File: config.mk
export PLATFORM = ihp-sg13g2
export DESIGN_NAME = sd_spi_responder_flat
export DESIGN_NICKNAME = d
export VERILOG_FILES = /design/src/rtl/sd_spi_responder_if.sv /design/src/rtl/sd_spi_responder.sv /design/src/flat_wrapper.sv
export SDC_FILE = /design/constraint.sdc
export NUM_CORES = 1
export LEC_CHECK = 0
export BUFFER_PORTS_ARGS = -buffer_cell sg13g2_buf_2
export CAP_MARGIN = 25
export CORE_ASPECT_RATIO = 1.75
export CORE_UTILIZATION = 55
export CTS_BUF_LIST = sg13g2_buf_4 sg13g2_buf_8
export DETAILED_ROUTE_END_ITERATION = 12
export GPL_ROUTABILITY_DRIVEN = 0
export PLACE_DENSITY = 0.85
export SLEW_MARGIN = 30
export SYNTH_ARGS = -nofsm -noshare
export SYNTH_HDL_FRONTEND = slang
export SYNTH_SLANG_ARGS = --single-unit
File: constraint.sdc
create_clock -name CLOCK50 -period 2.8 [get_ports CLOCK50]
set_clock_uncertainty 0.2 [all_clocks]
set_input_delay 0.42 -clock CLOCK50 [delete_from_list [all_inputs] [get_ports CLOCK50]]
set_output_delay 0.42 -clock CLOCK50 [all_outputs]
set_load 0.005 [all_outputs]
File: src/rtl/sd_spi_responder_if.sv
`timescale 1ns/1ps
`default_nettype none
// ============================================================================
// Module   : sd_spi_responder_if
// Purpose  : SPI link and external block-memory port of the SD SPI responder.
// Revision : 1.0 - initial release
// ============================================================================
interface sd_spi_responder_if;
   logic        SCLK;
   logic        MOSI;
   logic        CS;
   logic        MISO;
   logic [31:0] MEM_BLK;
   logic [8:0]  MEM_IDX;
   logic        MEM_RD_STB;
   logic [7:0]  MEM_RD_DATA;
   logic        MEM_WR_STB;
   logic [7:0]  MEM_WR_DATA;
   logic        IDLE_FLAG;

   modport slave (
      input  SCLK, MOSI, CS, MEM_RD_DATA,
      output MISO, MEM_BLK, MEM_IDX, MEM_RD_STB, MEM_WR_STB, MEM_WR_DATA, IDLE_FLAG
   );

   modport master (
      output SCLK, MOSI, CS, MEM_RD_DATA,
      input  MISO, MEM_BLK, MEM_IDX, MEM_RD_STB, MEM_WR_STB, MEM_WR_DATA, IDLE_FLAG
   );
endinterface
`default_nettype wire

File: src/rtl/sd_spi_responder.sv
`timescale 1ns/1ps
`default_nettype none
// ============================================================================
// Module   : sd_spi_responder
// Purpose  : SD-card SPI-mode card model: command decode, R1/R3/R7 replies,
//            single-block read/write against an external byte memory.
// Revision : 1.0 - initial release
// ============================================================================
module sd_spi_responder #(
   parameter int NCR_BYTES    = 1,
   parameter int INIT_RETRIES = 2,
   parameter int READ_GAP     = 2,
   parameter int BUSY_BYTES   = 4
) (
   input  logic              CLOCK50,
   input  logic              RESET,
   sd_spi_responder_if.slave bus
);
   localparam logic [7:0] RETRY_LIM = 8'(INIT_RETRIES);
   localparam logic [9:0] NCR_LAST  = 10'(NCR_BYTES - 1);
   localparam logic [9:0] GAP_LAST  = 10'(READ_GAP - 1);
   localparam logic [9:0] BUSY_LAST = 10'(BUSY_BYTES - 1);
   localparam logic [1:0] MODE_NONE = 2'd0;
   localparam logic [1:0] MODE_RD   = 2'd1;
   localparam logic [1:0] MODE_WR   = 2'd2;

   typedef enum logic [3:0] {
      WAIT_CMD, RX_CMD, RESP, RD_GAP, RD_TOKEN, RD_DATA, RD_CRC,
      WR_TOKEN, WR_DATA, WR_CRC, WR_DRESP, WR_BUSY
   } state_t;

   state_t      state_q;
   logic [1:0]  sclk_sync_q, mosi_sync_q, cs_sync_q;
   logic        sclk_prev_q;
   logic [2:0]  bit_cnt_q;
   logic [6:0]  rx_shift_q;
   logic [7:0]  tx_shift_q, tx_next_q;
   logic        load_pend_q;
   logic [5:0]  cmd_q;
   logic [31:0] arg_q;
   logic [9:0]  cnt_q;
   logic [39:0] resp_q;
   logic [2:0]  resp_left_q;
   logic [1:0]  mode_q;
   logic        idle_q, app_q;
   logic [7:0]  retry_q;
   logic        rd_req_q, rd_cap_q;
   logic [7:0]  rd_byte_q;
   logic [31:0] blk_q;
   logic [8:0]  idx_q;
   logic        rd_stb_q, wr_stb_q;
   logic [7:0]  wr_data_q;

   logic        w_cs, w_mosi, w_rise, w_fall, w_byte_done;
   logic [7:0]  w_rx_byte;
   logic [39:0] w_resp;
   logic [2:0]  w_resp_len;
   logic [1:0]  w_mode;

   assign w_cs        = cs_sync_q[1];
   assign w_mosi      = mosi_sync_q[1];
   assign w_rise      = sclk_sync_q[1] & ~sclk_prev_q;
   assign w_fall      = ~sclk_sync_q[1] & sclk_prev_q;
   assign w_byte_done = w_rise & (bit_cnt_q == 3'd7) & ~w_cs;
   assign w_rx_byte   = {rx_shift_q, w_mosi};

   // Response for the command whose CRC byte is completing; R1 is the MSB byte.
   always_comb begin
      w_resp     = {5'b0, 1'b1, 1'b0, idle_q, 32'h0};
      w_resp_len = 3'd1;
      w_mode     = MODE_NONE;
      case (cmd_q)
         6'd0:  w_resp[39:32] = 8'h01;
         6'd8:  begin
            w_resp     = {7'b0, idle_q, 8'h00, 8'h00, 4'h0, arg_q[11:8], arg_q[7:0]};
            w_resp_len = 3'd5;
         end
         6'd55: w_resp[39:32] = {7'b0, idle_q};
         6'd41: if (app_q) w_resp[39:32] = (retry_q < RETRY_LIM) ? 8'h01 : 8'h00;
         6'd58: begin
            w_resp     = {7'b0, idle_q, 8'hC0, 8'hFF, 8'h80, 8'h00};
            w_resp_len = 3'd5;
         end
         6'd17, 6'd24: begin
            if (idle_q) begin
               w_resp[39:32] = 8'h05;
            end else begin
               w_resp[39:32] = 8'h00;
               w_mode        = (cmd_q == 6'd17) ? MODE_RD : MODE_WR;
            end
         end
         default: ;
      endcase
   end

   always_ff @(posedge CLOCK50 or negedge RESET) begin
      if (!RESET) begin
         state_q     <= WAIT_CMD;
         sclk_sync_q <= 2'b00;
         mosi_sync_q <= 2'b11;
         cs_sync_q   <= 2'b11;
         sclk_prev_q <= 1'b0;
         bit_cnt_q   <= 3'd0;
         rx_shift_q  <= 7'h00;
         tx_shift_q  <= 8'hFF;
         tx_next_q   <= 8'hFF;
         load_pend_q <= 1'b0;
         cmd_q       <= 6'd0;
         arg_q       <= 32'h0;
         cnt_q       <= 10'd0;
         resp_q      <= 40'h0;
         resp_left_q <= 3'd0;
         mode_q      <= MODE_NONE;
         idle_q      <= 1'b1;
         app_q       <= 1'b0;
         retry_q     <= 8'd0;
         rd_req_q    <= 1'b0;
         rd_cap_q    <= 1'b0;
         rd_byte_q   <= 8'h00;
         blk_q       <= 32'h0;
         idx_q       <= 9'd0;
         rd_stb_q    <= 1'b0;
         wr_stb_q    <= 1'b0;
         wr_data_q   <= 8'h00;
      end else begin
         sclk_sync_q <= {sclk_sync_q[0], bus.SCLK};
         mosi_sync_q <= {mosi_sync_q[0], bus.MOSI};
         cs_sync_q   <= {cs_sync_q[0], bus.CS};
         sclk_prev_q <= sclk_sync_q[1];
         rd_stb_q    <= 1'b0;
         wr_stb_q    <= 1'b0;
         rd_cap_q    <= rd_stb_q;
         if (rd_cap_q) rd_byte_q <= bus.MEM_RD_DATA;

         if (w_cs) begin
            state_q     <= WAIT_CMD;
            bit_cnt_q   <= 3'd0;
            tx_shift_q  <= 8'hFF;
            load_pend_q <= 1'b0;
            rd_req_q    <= 1'b0;
         end else begin
            if (w_fall) begin
               if (load_pend_q) begin
                  tx_shift_q  <= tx_next_q;
                  load_pend_q <= 1'b0;
                  // Memory fetch is launched as the preceding byte goes out.
                  if (rd_req_q) begin
                     rd_stb_q <= 1'b1;
                     rd_req_q <= 1'b0;
                  end
               end else begin
                  tx_shift_q <= {tx_shift_q[6:0], 1'b1};
               end
            end
            if (w_rise) begin
               bit_cnt_q  <= bit_cnt_q + 3'd1;
               rx_shift_q <= {rx_shift_q[5:0], w_mosi};
            end
            if (w_byte_done) begin
               load_pend_q <= 1'b1;
               tx_next_q   <= 8'hFF;
               case (state_q)
                  WAIT_CMD: begin
                     if (w_rx_byte[7:6] == 2'b01) begin
                        cmd_q   <= w_rx_byte[5:0];
                        cnt_q   <= 10'd0;
                        state_q <= RX_CMD;
                     end
                  end
                  RX_CMD: begin
                     if (cnt_q == 10'd4) begin
                        resp_q      <= w_resp;
                        resp_left_q <= w_resp_len;
                        mode_q      <= w_mode;
                        cnt_q       <= NCR_LAST;
                        state_q     <= RESP;
                        app_q       <= (cmd_q == 6'd55);
                        if (w_mode != MODE_NONE) blk_q <= arg_q;
                        if (cmd_q == 6'd0) begin
                           idle_q  <= 1'b1;
                           retry_q <= 8'd0;
                        end
                        if (cmd_q == 6'd41 && app_q) begin
                           if (retry_q < RETRY_LIM) retry_q <= retry_q + 8'd1;
                           else                     idle_q  <= 1'b0;
                        end
                     end else begin
                        arg_q <= {arg_q[23:0], w_rx_byte};
                        cnt_q <= cnt_q + 10'd1;
                     end
                  end
                  RESP: begin
                     if (cnt_q != 10'd0) begin
                        cnt_q <= cnt_q - 10'd1;
                     end else if (resp_left_q != 3'd0) begin
                        tx_next_q   <= resp_q[39:32];
                        resp_q      <= {resp_q[31:0], 8'h00};
                        resp_left_q <= resp_left_q - 3'd1;
                     end else if (mode_q == MODE_RD) begin
                        if (READ_GAP == 0) begin
                           tx_next_q <= 8'hFE;
                           idx_q     <= 9'd0;
                           rd_req_q  <= 1'b1;
                           state_q   <= RD_TOKEN;
                        end else begin
                           cnt_q   <= GAP_LAST;
                           state_q <= RD_GAP;
                        end
                     end else if (mode_q == MODE_WR) begin
                        state_q <= WR_TOKEN;
                     end else begin
                        state_q <= WAIT_CMD;
                     end
                  end
                  RD_GAP: begin
                     if (cnt_q != 10'd0) begin
                        cnt_q <= cnt_q - 10'd1;
                     end else begin
                        tx_next_q <= 8'hFE;
                        idx_q     <= 9'd0;
                        rd_req_q  <= 1'b1;
                        state_q   <= RD_TOKEN;
                     end
                  end
                  RD_TOKEN: begin
                     tx_next_q <= rd_byte_q;
                     idx_q     <= 9'd1;
                     rd_req_q  <= 1'b1;
                     cnt_q     <= 10'd0;
                     state_q   <= RD_DATA;
                  end
                  RD_DATA: begin
                     if (cnt_q == 10'd511) begin
                        cnt_q   <= 10'd0;
                        state_q <= RD_CRC;
                     end else begin
                        tx_next_q <= rd_byte_q;
                        cnt_q     <= cnt_q + 10'd1;
                        if (cnt_q != 10'd510) begin
                           idx_q    <= cnt_q[8:0] + 9'd2;
                           rd_req_q <= 1'b1;
                        end
                     end
                  end
                  RD_CRC: begin
                     if (cnt_q == 10'd0) cnt_q   <= 10'd1;
                     else                state_q <= WAIT_CMD;
                  end
                  WR_TOKEN: begin
                     if (w_rx_byte == 8'hFE) begin
                        cnt_q   <= 10'd0;
                        state_q <= WR_DATA;
                     end
                  end
                  WR_DATA: begin
                     wr_stb_q  <= 1'b1;
                     wr_data_q <= w_rx_byte;
                     idx_q     <= cnt_q[8:0];
                     if (cnt_q == 10'd511) begin
                        cnt_q   <= 10'd0;
                        state_q <= WR_CRC;
                     end else begin
                        cnt_q <= cnt_q + 10'd1;
                     end
                  end
                  WR_CRC: begin
                     if (cnt_q == 10'd0) begin
                        cnt_q <= 10'd1;
                     end else begin
                        tx_next_q <= 8'h05;
                        state_q   <= WR_DRESP;
                     end
                  end
                  WR_DRESP: begin
                     if (BUSY_BYTES == 0) begin
                        state_q <= WAIT_CMD;
                     end else begin
                        tx_next_q <= 8'h00;
                        cnt_q     <= BUSY_LAST;
                        state_q   <= WR_BUSY;
                     end
                  end
                  WR_BUSY: begin
                     if (cnt_q != 10'd0) begin
                        tx_next_q <= 8'h00;
                        cnt_q     <= cnt_q - 10'd1;
                     end else begin
                        state_q <= WAIT_CMD;
                     end
                  end
                  default: state_q <= WAIT_CMD;
               endcase
            end
         end
      end
   end

   assign bus.MISO        = tx_shift_q[7];
   assign bus.MEM_BLK     = blk_q;
   assign bus.MEM_IDX     = idx_q;
   assign bus.MEM_RD_STB  = rd_stb_q;
   assign bus.MEM_WR_STB  = wr_stb_q;
   assign bus.MEM_WR_DATA = wr_data_q;
   assign bus.IDLE_FLAG   = idle_q;
endmodule
`default_nettype wire

File: src/flat_wrapper.sv
// flat-port wrapper written by rule: the top's interface ports become plain ports
module sd_spi_responder_flat 
#(
   parameter int NCR_BYTES    = 1,
   parameter int INIT_RETRIES = 2,
   parameter int READ_GAP     = 2,
   parameter int BUSY_BYTES   = 4
)
  (CLOCK50, RESET, bus_SCLK, bus_MOSI, bus_CS, bus_MEM_RD_DATA, bus_MISO, bus_MEM_BLK, bus_MEM_IDX, bus_MEM_RD_STB, bus_MEM_WR_STB, bus_MEM_WR_DATA, bus_IDLE_FLAG);
  sd_spi_responder_if bus_i ();
  input  logic CLOCK50;
  input  logic RESET;
  input wire logic [$bits(bus_i.SCLK)-1:0] bus_SCLK;
  input wire logic [$bits(bus_i.MOSI)-1:0] bus_MOSI;
  input wire logic [$bits(bus_i.CS)-1:0] bus_CS;
  input wire logic [$bits(bus_i.MEM_RD_DATA)-1:0] bus_MEM_RD_DATA;
  output wire logic [$bits(bus_i.MISO)-1:0] bus_MISO;
  output wire logic [$bits(bus_i.MEM_BLK)-1:0] bus_MEM_BLK;
  output wire logic [$bits(bus_i.MEM_IDX)-1:0] bus_MEM_IDX;
  output wire logic [$bits(bus_i.MEM_RD_STB)-1:0] bus_MEM_RD_STB;
  output wire logic [$bits(bus_i.MEM_WR_STB)-1:0] bus_MEM_WR_STB;
  output wire logic [$bits(bus_i.MEM_WR_DATA)-1:0] bus_MEM_WR_DATA;
  output wire logic [$bits(bus_i.IDLE_FLAG)-1:0] bus_IDLE_FLAG;
  assign bus_i.SCLK = bus_SCLK;
  assign bus_i.MOSI = bus_MOSI;
  assign bus_i.CS = bus_CS;
  assign bus_i.MEM_RD_DATA = bus_MEM_RD_DATA;
  assign bus_MISO = bus_i.MISO;
  assign bus_MEM_BLK = bus_i.MEM_BLK;
  assign bus_MEM_IDX = bus_i.MEM_IDX;
  assign bus_MEM_RD_STB = bus_i.MEM_RD_STB;
  assign bus_MEM_WR_STB = bus_i.MEM_WR_STB;
  assign bus_MEM_WR_DATA = bus_i.MEM_WR_DATA;
  assign bus_IDLE_FLAG = bus_i.IDLE_FLAG;
  sd_spi_responder #(.NCR_BYTES(NCR_BYTES), .INIT_RETRIES(INIT_RETRIES), .READ_GAP(READ_GAP), .BUSY_BYTES(BUSY_BYTES)) u_core (.CLOCK50(CLOCK50), .RESET(RESET), .bus(bus_i));
endmodule
Word level (Yosys, flattened, before mapping)
Index checks and enable logic that the tools add are counted.
{ "classes": {"addsub": 6, "mul": 0, "n_div": 0, "order_cmp": 1, "eq_ne": 48, "shift": 0, "muxes": 83, "n_bitwise": 8, "reduce_logical": 31} }
{ "op_table": {"columns": ["cell", "count"], "rows": [
  ["$mux W40", 3],
  ["$mux W8", 12],
  ["$mux W10", 9],
  ["$pmux W10 S9", 1],
  ["$pmux W40 S2", 1],
  ["$pmux W32 S2", 1],
  ["$mux W4", 14],
  ["$pmux W8 S7", 1],
  ["$pmux W4 S12", 1],
  ["$pmux W9 S4", 1],
  ["$pmux W8 S4", 1],
  ["$mux W9", 3],
  ["$mux W3", 8],
  ["$mux W1", 22],
  ["$eq A6 B6 Y1 const B", 3],
  ["$ne A3 B1 Y1 const B", 6],
  ["$ne A3 B2 Y1 const B", 6],
  ["$eq A4 B3 Y1 const B", 4],
  ["$eq A4 B4 Y1 const B", 4],
  ["$ne A2 B1 Y1 const B", 7],
  ["$eq A6 B5 Y1 const B", 2],
  ["$reduce_and A12 Y1", 1],
  ["$reduce_and A4 Y1", 3],
  ["$reduce_and A6 Y1", 2],
  ["other kinds (39)", 61]
]} }
{ "word_totals": {"reg_bits": 202, "latch_bits": 0, "ramBits": 0, "rom_bits": 0, "input_bits": 13, "n_memories": 0} }

Logic depth before layout (Yosys ltp)
Gate-level depths: netlist (run 1).
{ "depth": {"ltp_word": 8, "depth_mapped": 11} }

Least setup slack after synthesis (run 1)
No wires, ideal clock.
{ "synth_timing": {"kind": "flip-flop to flip-flop", "start": "reg u_core.cnt_q[6]", "end": "reg u_core.state_q[0]", "setup_time_ps": 121, "arrival_ps": 1294, "required_time_ps": 2479, "slack_ps": 1185, "stages_incl_launch_ff": 11, "n_path_buf": 3, "period_less_slack_ps": 1615, "cell_sequence": "dfrbpq_1 > buf_16 > nor4_2 > nand4_1 > buf_4 > nand2_1 > nand4_1 > buf_4 > nor2_1 > mux2_1 > nor2_1"} }
{ "synth_via": {"elab_chain_len": 3} }
{ "synth_lines": {"columns": ["item", "line_no", "text"], "rows": [
  ["from (decl)", "sd_spi_responder.sv:41", "logic [9:0] cnt_q;"],
  ["from (signal assigned)", "sd_spi_responder.sv:189", "cnt_q <= cnt_q + 10'd1;"],
  ["from (signal assigned)", "sd_spi_responder.sv:194", "cnt_q <= cnt_q - 10'd1;"],
  ["from (signal assigned)", "sd_spi_responder.sv:217", "cnt_q <= cnt_q - 10'd1;"],
  ["$eq A10 B3 Y1 (tied with other cells)", "sd_spi_responder.sv:171", "if (cnt_q == 10'd4) begin"],
  ["$ne A3 B1 Y1 (no source line) or $ne A3 B2 Y1 (tied branches)", null, null],
  ["$reduce_and A12 Y1 (no source line) *", null, null],
  ["to (signal assigned)", "sd_spi_responder.sv:167", "state_q <= RX_CMD;"],
  ["to (signal assigned)", "sd_spi_responder.sv:176", "state_q <= RESP;"],
  ["to (signal assigned)", "sd_spi_responder.sv:204", "state_q <= RD_TOKEN;"],
  ["to (decl)", "sd_spi_responder.sv:32", "state_t state_q;"]
]} }
Mark *: on every way between the ends. The rest lies on a longest branch, timed or not.
A chain may end at the register's enable or synchronous reset.

Final worst setup path (run 1)
{ "layout_timing": {"start": "reg u_core.state_q[3]", "end": "reg u_core.state_q[0]"} }
{ "layout_via": {"elab_chain_len": 4} }
{ "layout_lines": {"columns": ["item", "line_no", "text"], "rows": [
  ["from (signal assigned)", "sd_spi_responder.sv:98", "state_q <= WAIT_CMD;"],
  ["from (signal assigned)", "sd_spi_responder.sv:136", "state_q <= WAIT_CMD;"],
  ["from (signal assigned)", "sd_spi_responder.sv:167", null],
  ["$eq A4 B4 Y1 (tied with other cells)", "sd_spi_responder.sv:162", "case (state_q)"],
  ["$pmux W4 S12", "sd_spi_responder.sv:162", null],
  ["$mux W4", "sd_spi_responder.sv:159", "if (w_byte_done) begin"],
  ["$mux W4", "sd_spi_responder.sv:135", "if (w_cs) begin"]
]} }
Parallel ways exist; a longest one is shown, timed or not. The select of a mux whose other input is x is not followed.

==> reports/results.ini, run 1 <==
[placement]
portBuffers = 65
dp_hpwl_mm = 22.6

[final_layout]
n_antenna_cell = 0
syn_to_final_growth_pct = 7.02
drive_above_1_share_pct = 12.0
n_fill_cell = 1515
finalNetCount = 1038

[global_routing]
grt_antenna_before_repair = 0
grt.busiest_layer = Metal2
grt_util_metal4_pct = 0.206
grtUsageTotal_pct = 8.57
overflow = 0
use_metal2_pct = 25.0
grt_util_metal3_pct = 10.7
grt_pass1_vias = 6752
grt_pass1_wl_mm = 46.2
grt_max_degree = 9

[clocking]
clockBufferDepth = 3
postCtsSetupBuffers = 0
cts_resized = 0
clock-sinks = 202
htree_levels = 2
insertion_delay_ps = 260
clkTransAtPathRegs_ps = 30
cts_tree = done
root_buffer = buf_8
cts_buffers = 31

[sta]
whs_ps = -0.278
rsz0062_at_grt = false
drv_fanout = 0
maxSlewHeadroom_pct = 74.5
period_minus_slack_ps = 2130
tns_ps = 0
period_share_pct = 76.1
worst_slew_pin_slew_ps = 640
setup_violations = 0
hold_violations = 1
slew_viol_final = 0
max_freq_mhz = 470

[worst_setup_path]
reg2reg_depth = 9
crit_top_cell = nor2_1
cp_slowest_cell = nand4_1
r2r_slack_ps = 670
cp_max_fo = 6
critPathLaunchType = register
crit_chain = buf_1, buf_1, nand2b_1, nor2_1, a221oi_1, nand4_1, nor2_1, mux2_1, nor2_1
path_class = register to register
worstSetupEndpointType = register
r2r_end = u_core.state_q[0]
crit_arrival_ps = 2060
critPathTopFamily = simple AND/OR/NAND/NOR gates
cp.required_ps = 2730
r2r-start = u_core.state_q[3]
path_buf_inv = 2
cpPeakStageDelay_ps = 360

[routing]
drt_iter0_drc = 486
vias_per_cell = 6.92
dr.pass1.iters = 5
remaining_drc_errors = 0
routedWlPerCell_um = 28.4
drtAntennaViolNets = 0
vias = 7099
wirelength_mm = 29.2

[synth]
synth-seq-cells = 202
ys.flop_type = dfrbpq_1
yosys-top-cells-count = dfrbpq_1 (202), nand2_1 (107), o21ai_1 (95)
yosys.area_share.simple_pct = 16.0
synth-xor-area-share_pct = 0.586
yosysWarnings = 1
yosysMostFrequentCell = dfrbpq_1
synth_compound_area_share_pct = 9.69
synth_area_leaders = dfrbpq_1 (57%), mux2_1 (9.5%), o21ai_1 (5.0%)
syn_area_per_cell_um2 = 19.3
synth_top_area_share_pct = 57.1
synthMuxAreaShare_pct = 10.1
yosysTopAreaCell = dfrbpq_1
synth.distinct_cells = 37
netlist_area_mm2 = 0.0173
synth_comb_area_leader = simple AND/OR/NAND/NOR gates
syn-num-nets = 911
syn_inst = 898
seq_area_frac_synth_pct = 57.1

[power_and_ir_drop]
p_per_area_mw_per_mm2 = 305
leakagePower_uw = 0.886
ir_worst_vdd_mv = 2.99
p_total_uw = 5660

[outcome]
violations = hold timing
status = finished with violations

[worst_hold_path]
hold_path_class = register to register
min_delay_worst_endpoint = u_core.cs_sync_q[1]
holdPathStages = 0
min_from = u_core.cs_sync_q[0]

[job]
cap_violations = 0

[floorplan]
num_tap_cells = 0
core_area_mm2 = 0.0309
die_w_um = 169
die_y_um = 270
dieArea_mm2 = 0.0457
rows = 61
initial_core_util_pct = 56.1
boundaryPins = 66

==> state kept, by name (all words and copies together), names as in the netlist, 4 cells and up <==
signal and flops:
u_core.retry_q 8, u_core.cmd_q 6, u_core.rx_shift_q 7, u_core.resp_q 40, u_core.bus.MEM_WR_DATA 8, u_core.tx_next_q 8
u_core.cnt_q 10, u_core.bus.MEM_IDX 9, u_core.arg_q 32, u_core.rd_byte_q 8, u_core.bus.MEM_BLK 32, u_core.tx_shift_q 8
u_core.state_q 4
==> area by class of cell <==
type / count / area (µm²) / share of cell area [%]
repair buffers: 169 / 1370 / 7.40
flip-flops and latches: 202 / 9900 / 53.4
clock inverters: 1 / 18.1 / 0.0978
multi-input cells: 589 / 6310 / 34.0
clock buffers: 33 / 778 / 4.20
inverters: 32 / 174 / 0.939
==> cell usage in the layout (no fill, tap or decap), types with 2 or more instances in the layout <==
master | netlist | final
buf_2 | 17 | 67
inv_1 | 32 | 32
dlygate4sd3_1 | 0 | 2
xnor2_1 | 4 | 4
nand3b_1 | 5 | 5
a221oi_1 | 12 | 12
nor3_1 | 12 | 12
dfrbpq_1 | 202 | 202
mux2_2 | 5 | 5
nand2b_1 | 18 | 18
and2_1 | 16 | 16
nand3_1 | 45 | 45
buf_1 | 29 | 99
xor2_1 | 3 | 3
nor2b_2 | 2 | 2
or3_1 | 2 | 2
nor3_2 | 6 | 6
o21ai_1 | 95 | 95
and4_1 | 2 | 2
a22oi_1 | 16 | 16
nor4_2 | 2 | 2
nor4_1 | 12 | 12
a21oi_1 | 33 | 33
buf_8 | 15 | 33
nor2b_1 | 19 | 19
nand2_2 | 2 | 2
nand4_1 | 11 | 11
a21oi_2 | 3 | 3
or2_1 | 12 | 12
nand2_1 | 107 | 107
nor2_1 | 41 | 41
a21o_1 | 10 | 10
mux2_1 | 91 | 91
==> where the power goes <==
group | internal (µW) | total [µW] | switching (µW)
Sequential | 3960 | 4010 | 54.6
Combinational | 36.0 | 90.9 | 54.9
Clock | 874 | 1560 | 686
Total | 4870 | 5660 | 796
==> stage by stage <==
| step | utilization, % | hold slack (ps) | worst slack [ps] | std cells | area, µm² |
|---|---|---|---|---|---|
| after floorplan | - | -16.4 | 1190 | 898 | 17300 |
| after global placement | 57.4 | -15.7 | 755 | 990 | 17700 |
| after detailed placement | 57.4 | -15.8 | 736 | 990 | 17700 |
| after CTS | 60.1 | 3.62 | 699 | 1026 | 18500 |
| after global routing | 60.1 | 10.4 | 545 | 1026 | 18500 |
| final | 60.1 | -0.278 | 670 | 1026 | 18500 |
==> cell families after synthesis <==
kind of cell	count (synthesis)
simple gates	317
flops	202
compound gates	169
buf+inv	107
mux	96
xor+xnor	7
==> routing by layer <==
layer	up-vias	wire [µm]
Metal1	3518	-
Metal2	3279	16700
Metal3	300	10700
Metal4	2	1750
Metal5	-	2
==> worst max path at each step <==
stage / start / endpoint / slack (ps) / cells past startpoint
after floorplan: u_core.cnt_q[6] / u_core.state_q[0] / 1190 / 10
after global placement: u_core.state_q[3] / u_core.cnt_q[2] / 750 / 10
after detailed placement: u_core.state_q[3] / u_core.state_q[0] / 740 / 9
after CTS: u_core.state_q[3] / u_core.state_q[0] / 700 / 9
after global routing: u_core.cnt_q[1] / u_core.resp_q[16] / 540 / 9
final: u_core.state_q[3] / u_core.state_q[0] / 670 / 9
==> what timing repair did <==
| item | in CTS | in global routing |
|---|---|---|
| hold buffers | 2 | 0 |
| endpoints found under the setup margin | 0 | 0 |
| endpoints found under the hold margin | 2 | 0 |
Note: power is estimated with default switching activity, not from simulation.
==> run 2, diff against run 1 <==
--- a/config.mk
+++ b/config.mk
@@ -5,6 +5,7 @@
 export SDC_FILE = /design/constraint.sdc
 export NUM_CORES = 1
 export LEC_CHECK = 0
+export ABC_AREA = 1
 export BUFFER_PORTS_ARGS = -buffer_cell sg13g2_buf_2
 export CAP_MARGIN = 25
 export CORE_ASPECT_RATIO = 1.75
==> constraint.sdc (replaced) <==
create_clock -name CLOCK50 -period 2.1 [get_ports CLOCK50]
set_clock_uncertainty 0.2 [all_clocks]
set_input_delay 0.315 -clock CLOCK50 [delete_from_list [all_inputs] [get_ports CLOCK50]]
set_output_delay 0.315 -clock CLOCK50 [all_outputs]
set_load 0.005 [all_outputs]
==> run 2 against run 1 <==
The flow now finishes without violations. Utilization up 1.3 points. Synthesized area down 1.6%. Hold slack better by 7.1 ps. Wire length down 1.1%. Critical path depth up 2. Fmax up 9.7%. Global-route usage up 0.066 points. Combinational power up 57%. Synthesized cell count up 18%. Critical endpoint is now u_core.resp_q[5].
==> reports/results.ini, run 2 <==
[synth]
yosysMostFrequentCell = nand2_1
synth_top_area_share_pct = 58.0  ; +0.91 points
yosys-top-cells-count = nand2_1 (232), dfrbpq_1 (202), o21ai_1 (176)
ys.flop_type = dfrbpq_1
yosysWarnings = 1  ; unchanged
synth.distinct_cells = 30  ; -19%
synth-seq-cells = 202  ; unchanged
synth_area_leaders = dfrbpq_1 (58%), nand2_1 (9.9%), o21ai_1 (9.4%)
syn_inst = 1056  ; +18%
syn_area_per_cell_um2 = 16.2  ; -16%
syn-num-nets = 1069  ; +17%
netlist_area_mm2 = 0.0171  ; -1.6%
seq_area_frac_synth_pct = 58.0  ; +0.91 points
yosysTopAreaCell = dfrbpq_1

[power_and_ir_drop]
ir_worst_vdd_mv = 8.09  ; +170%
leakagePower_uw = 0.841  ; -5.1%
p_total_uw = 7480  ; +32%
p_per_area_mw_per_mm2 = 399  ; +31%

[routing]
remaining_drc_errors = 0  ; unchanged
dr.pass1.iters = 4  ; -1
vias = 7599  ; +7.0%
vias_per_cell = 6.25  ; -9.7%
drt_iter0_drc = 493  ; +1.4%
routedWlPerCell_um = 23.7  ; -17%
wirelength_mm = 28.8  ; -1.1%
drtAntennaViolNets = 0  ; unchanged

[clocking]
htree_levels = 2  ; unchanged
root_buffer = buf_8
clockBufferDepth = 3  ; unchanged
clkTransAtPathRegs_ps = 30  ; about the same
cts_tree = done
cts_buffers = 31  ; unchanged
clock-sinks = 202  ; unchanged
insertion_delay_ps = 260  ; about the same
postCtsSetupBuffers = 0  ; unchanged

[floorplan]
dieArea_mm2 = 0.0451  ; -1.3%
boundaryPins = 66  ; unchanged
die_y_um = 268  ; -0.68%
initial_core_util_pct = 55.9  ; -0.27 points
core_area_mm2 = 0.0305  ; -1.1%
rows = 61  ; unchanged
num_tap_cells = 0  ; unchanged
die_w_um = 168  ; -0.62%

[final_layout]
n_fill_cell = 1544  ; +1.9%
finalNetCount = 1228  ; +18%
drive_above_1_share_pct = 11.9  ; -0.064 points
regMostFlops = u_core.resp_q
syn_to_final_growth_pct = 9.87
largest_register_ffs = 40  ; unchanged
final_common_cell = nand2_1
n_antenna_cell = 0  ; unchanged
final_cell_count_no_fill = 1216  ; +19%
layout_common_cells = nand2_1 (230), dfrbpq_1 (202), o21ai_1 (176)

[worst_setup_path]
cp_slowest_cell = dfrbpq_1
cp_max_fo = 7  ; +1
path_buf_inv = 5  ; +3
path_class = register to register
critPathTopFamily = buffers and inverters
critPathLaunchType = register
cpPeakStageDelay_ps = 210  ; -150 ps
worstSetupEndpointType = register
cp.required_ps = 2020  ; -710 ps
crit_arrival_ps = 1860  ; -200 ps
crit_chain = inv_1, nor2_1, nand2_2, nor2_1, inv_1, a21oi_1, nand3_1, buf_2, buf_1, buf_1, o21ai_1

[sta]
worst_slew_pin_slew_ps = 417  ; -224 ps
hold_violations = 0  ; -1
setup_violations = 0  ; unchanged
period_minus_slack_ps = 1940  ; -189 ps
period_share_pct = 92.4  ; +16 points
rsz0062_at_grt = false
max_freq_mhz = 515  ; +9.7%
drv_fanout = 0  ; unchanged
tns_ps = 0  ; unchanged
slew_viol_final = 0  ; unchanged
maxSlewHeadroom_pct = 83.4  ; +8.9 points
layout_setup_ws_ps = 159  ; -511 ps

[job]
cap_violations = 0  ; unchanged

[global_routing]
overflow = 0  ; unchanged
grtUsageTotal_pct = 8.63  ; +0.066 points
grt_antenna_before_repair = 0  ; unchanged
grt_pass1_vias = 7188  ; +6.5%
grt_max_degree = 9  ; unchanged
grt_pass1_wl_mm = 46.5  ; +0.70%

[placement]
portBuffers = 65  ; unchanged
dp.cells = 1177  ; +19%
detailedPlace.worstSlack_ps = 185  ; -551 ps
dp_hpwl_mm = 22.7  ; +0.32%

[worst_hold_path]
hold_path_class = register to register

[outcome]
status = completed

==> run 2: kinds of logic (layout without fill, tap and decap cells) <==
logic type	Yosys count	count (layout)	synth area share (%)
compound gates	238	238	12.9
xor+xnor	4	4	0.340
buf+inv	187	347	8.22
mux	13	13	1.38
simple gates	412	412	19.2
flops	202	202	58.0
==> run 2: what timing repair did <==
| action | in CTS | in global routing |
|---|---|---|
| hold buffers | 5 | 0 |
| endpoints found under the setup margin | 0 | 34 |
| gates resized for setup | 0 | 4 |
| endpoints found under the hold margin | 5 | 0 |
==> run 2: through the flow <==
stage	cell area (µm²)	hold slack (ps)	util, %
after floorplan	17100	-16.4	-
after global placement	17800	-15.0	58.4
after detailed placement	17900	-11.3	58.4
after CTS	18700	3.63	61.3
after global routing	18700	2.28	61.4
final	18700	6.86	61.4
==> run 2: routing by layer <==
layer	GRT usage, %	share of wire, %	up-vias	routed length (µm)
Metal5	0	0	-	0
Metal4	0.389	6.4	0	1860
Metal3	11.0	37	288	10800
Metal2	24.8	56	3392	16200
Metal1	-	-	3919	-
==> run 2: where the power goes <==
group	internal [µW]	switching (µW)	total, µW
combinational	39.1	104	143
clock	1170	921	2090
sequential	5230	16.0	5250
==> run 2: worst paths after layout <==
path,start,to,slack (ps),cells after the start
min,u_core.sclk_sync_q[0],u_core.sclk_sync_q[1],7,0
min in group asynchronous,RESET,u_core.arg_q[26],190,2
max in group asynchronous,RESET,u_core.bus.MEM_IDX[7],990,4
min reg2reg,u_core.sclk_sync_q[0],u_core.sclk_sync_q[1],7,0
max,u_core.state_q[1],u_core.resp_q[5],160,11
max reg2reg,u_core.state_q[1],u_core.resp_q[5],160,11
==> run 2: layout make-up <==
| type | instances | area, µm² | area share, % |
|---|---|---|---|
| clock inverters | 1 | 18.1 | 0.0968 |
| multi-input cells | 667 | 5780 | 30.8 |
| inverters | 138 | 780 | 4.16 |
| clock buffers | 33 | 778 | 4.15 |
| flip-flops and latches | 202 | 9900 | 52.8 |
| repair buffers | 175 | 1500 | 7.99 |
==> run 2: worst register-to-register path, delay by kind of cell (launching register included) <==
kind | cells | stage delay, ps
buf+inv | 5 | 610
simple gates | 4 | 570
compound gates | 2 | 210
flops | 1 | 210
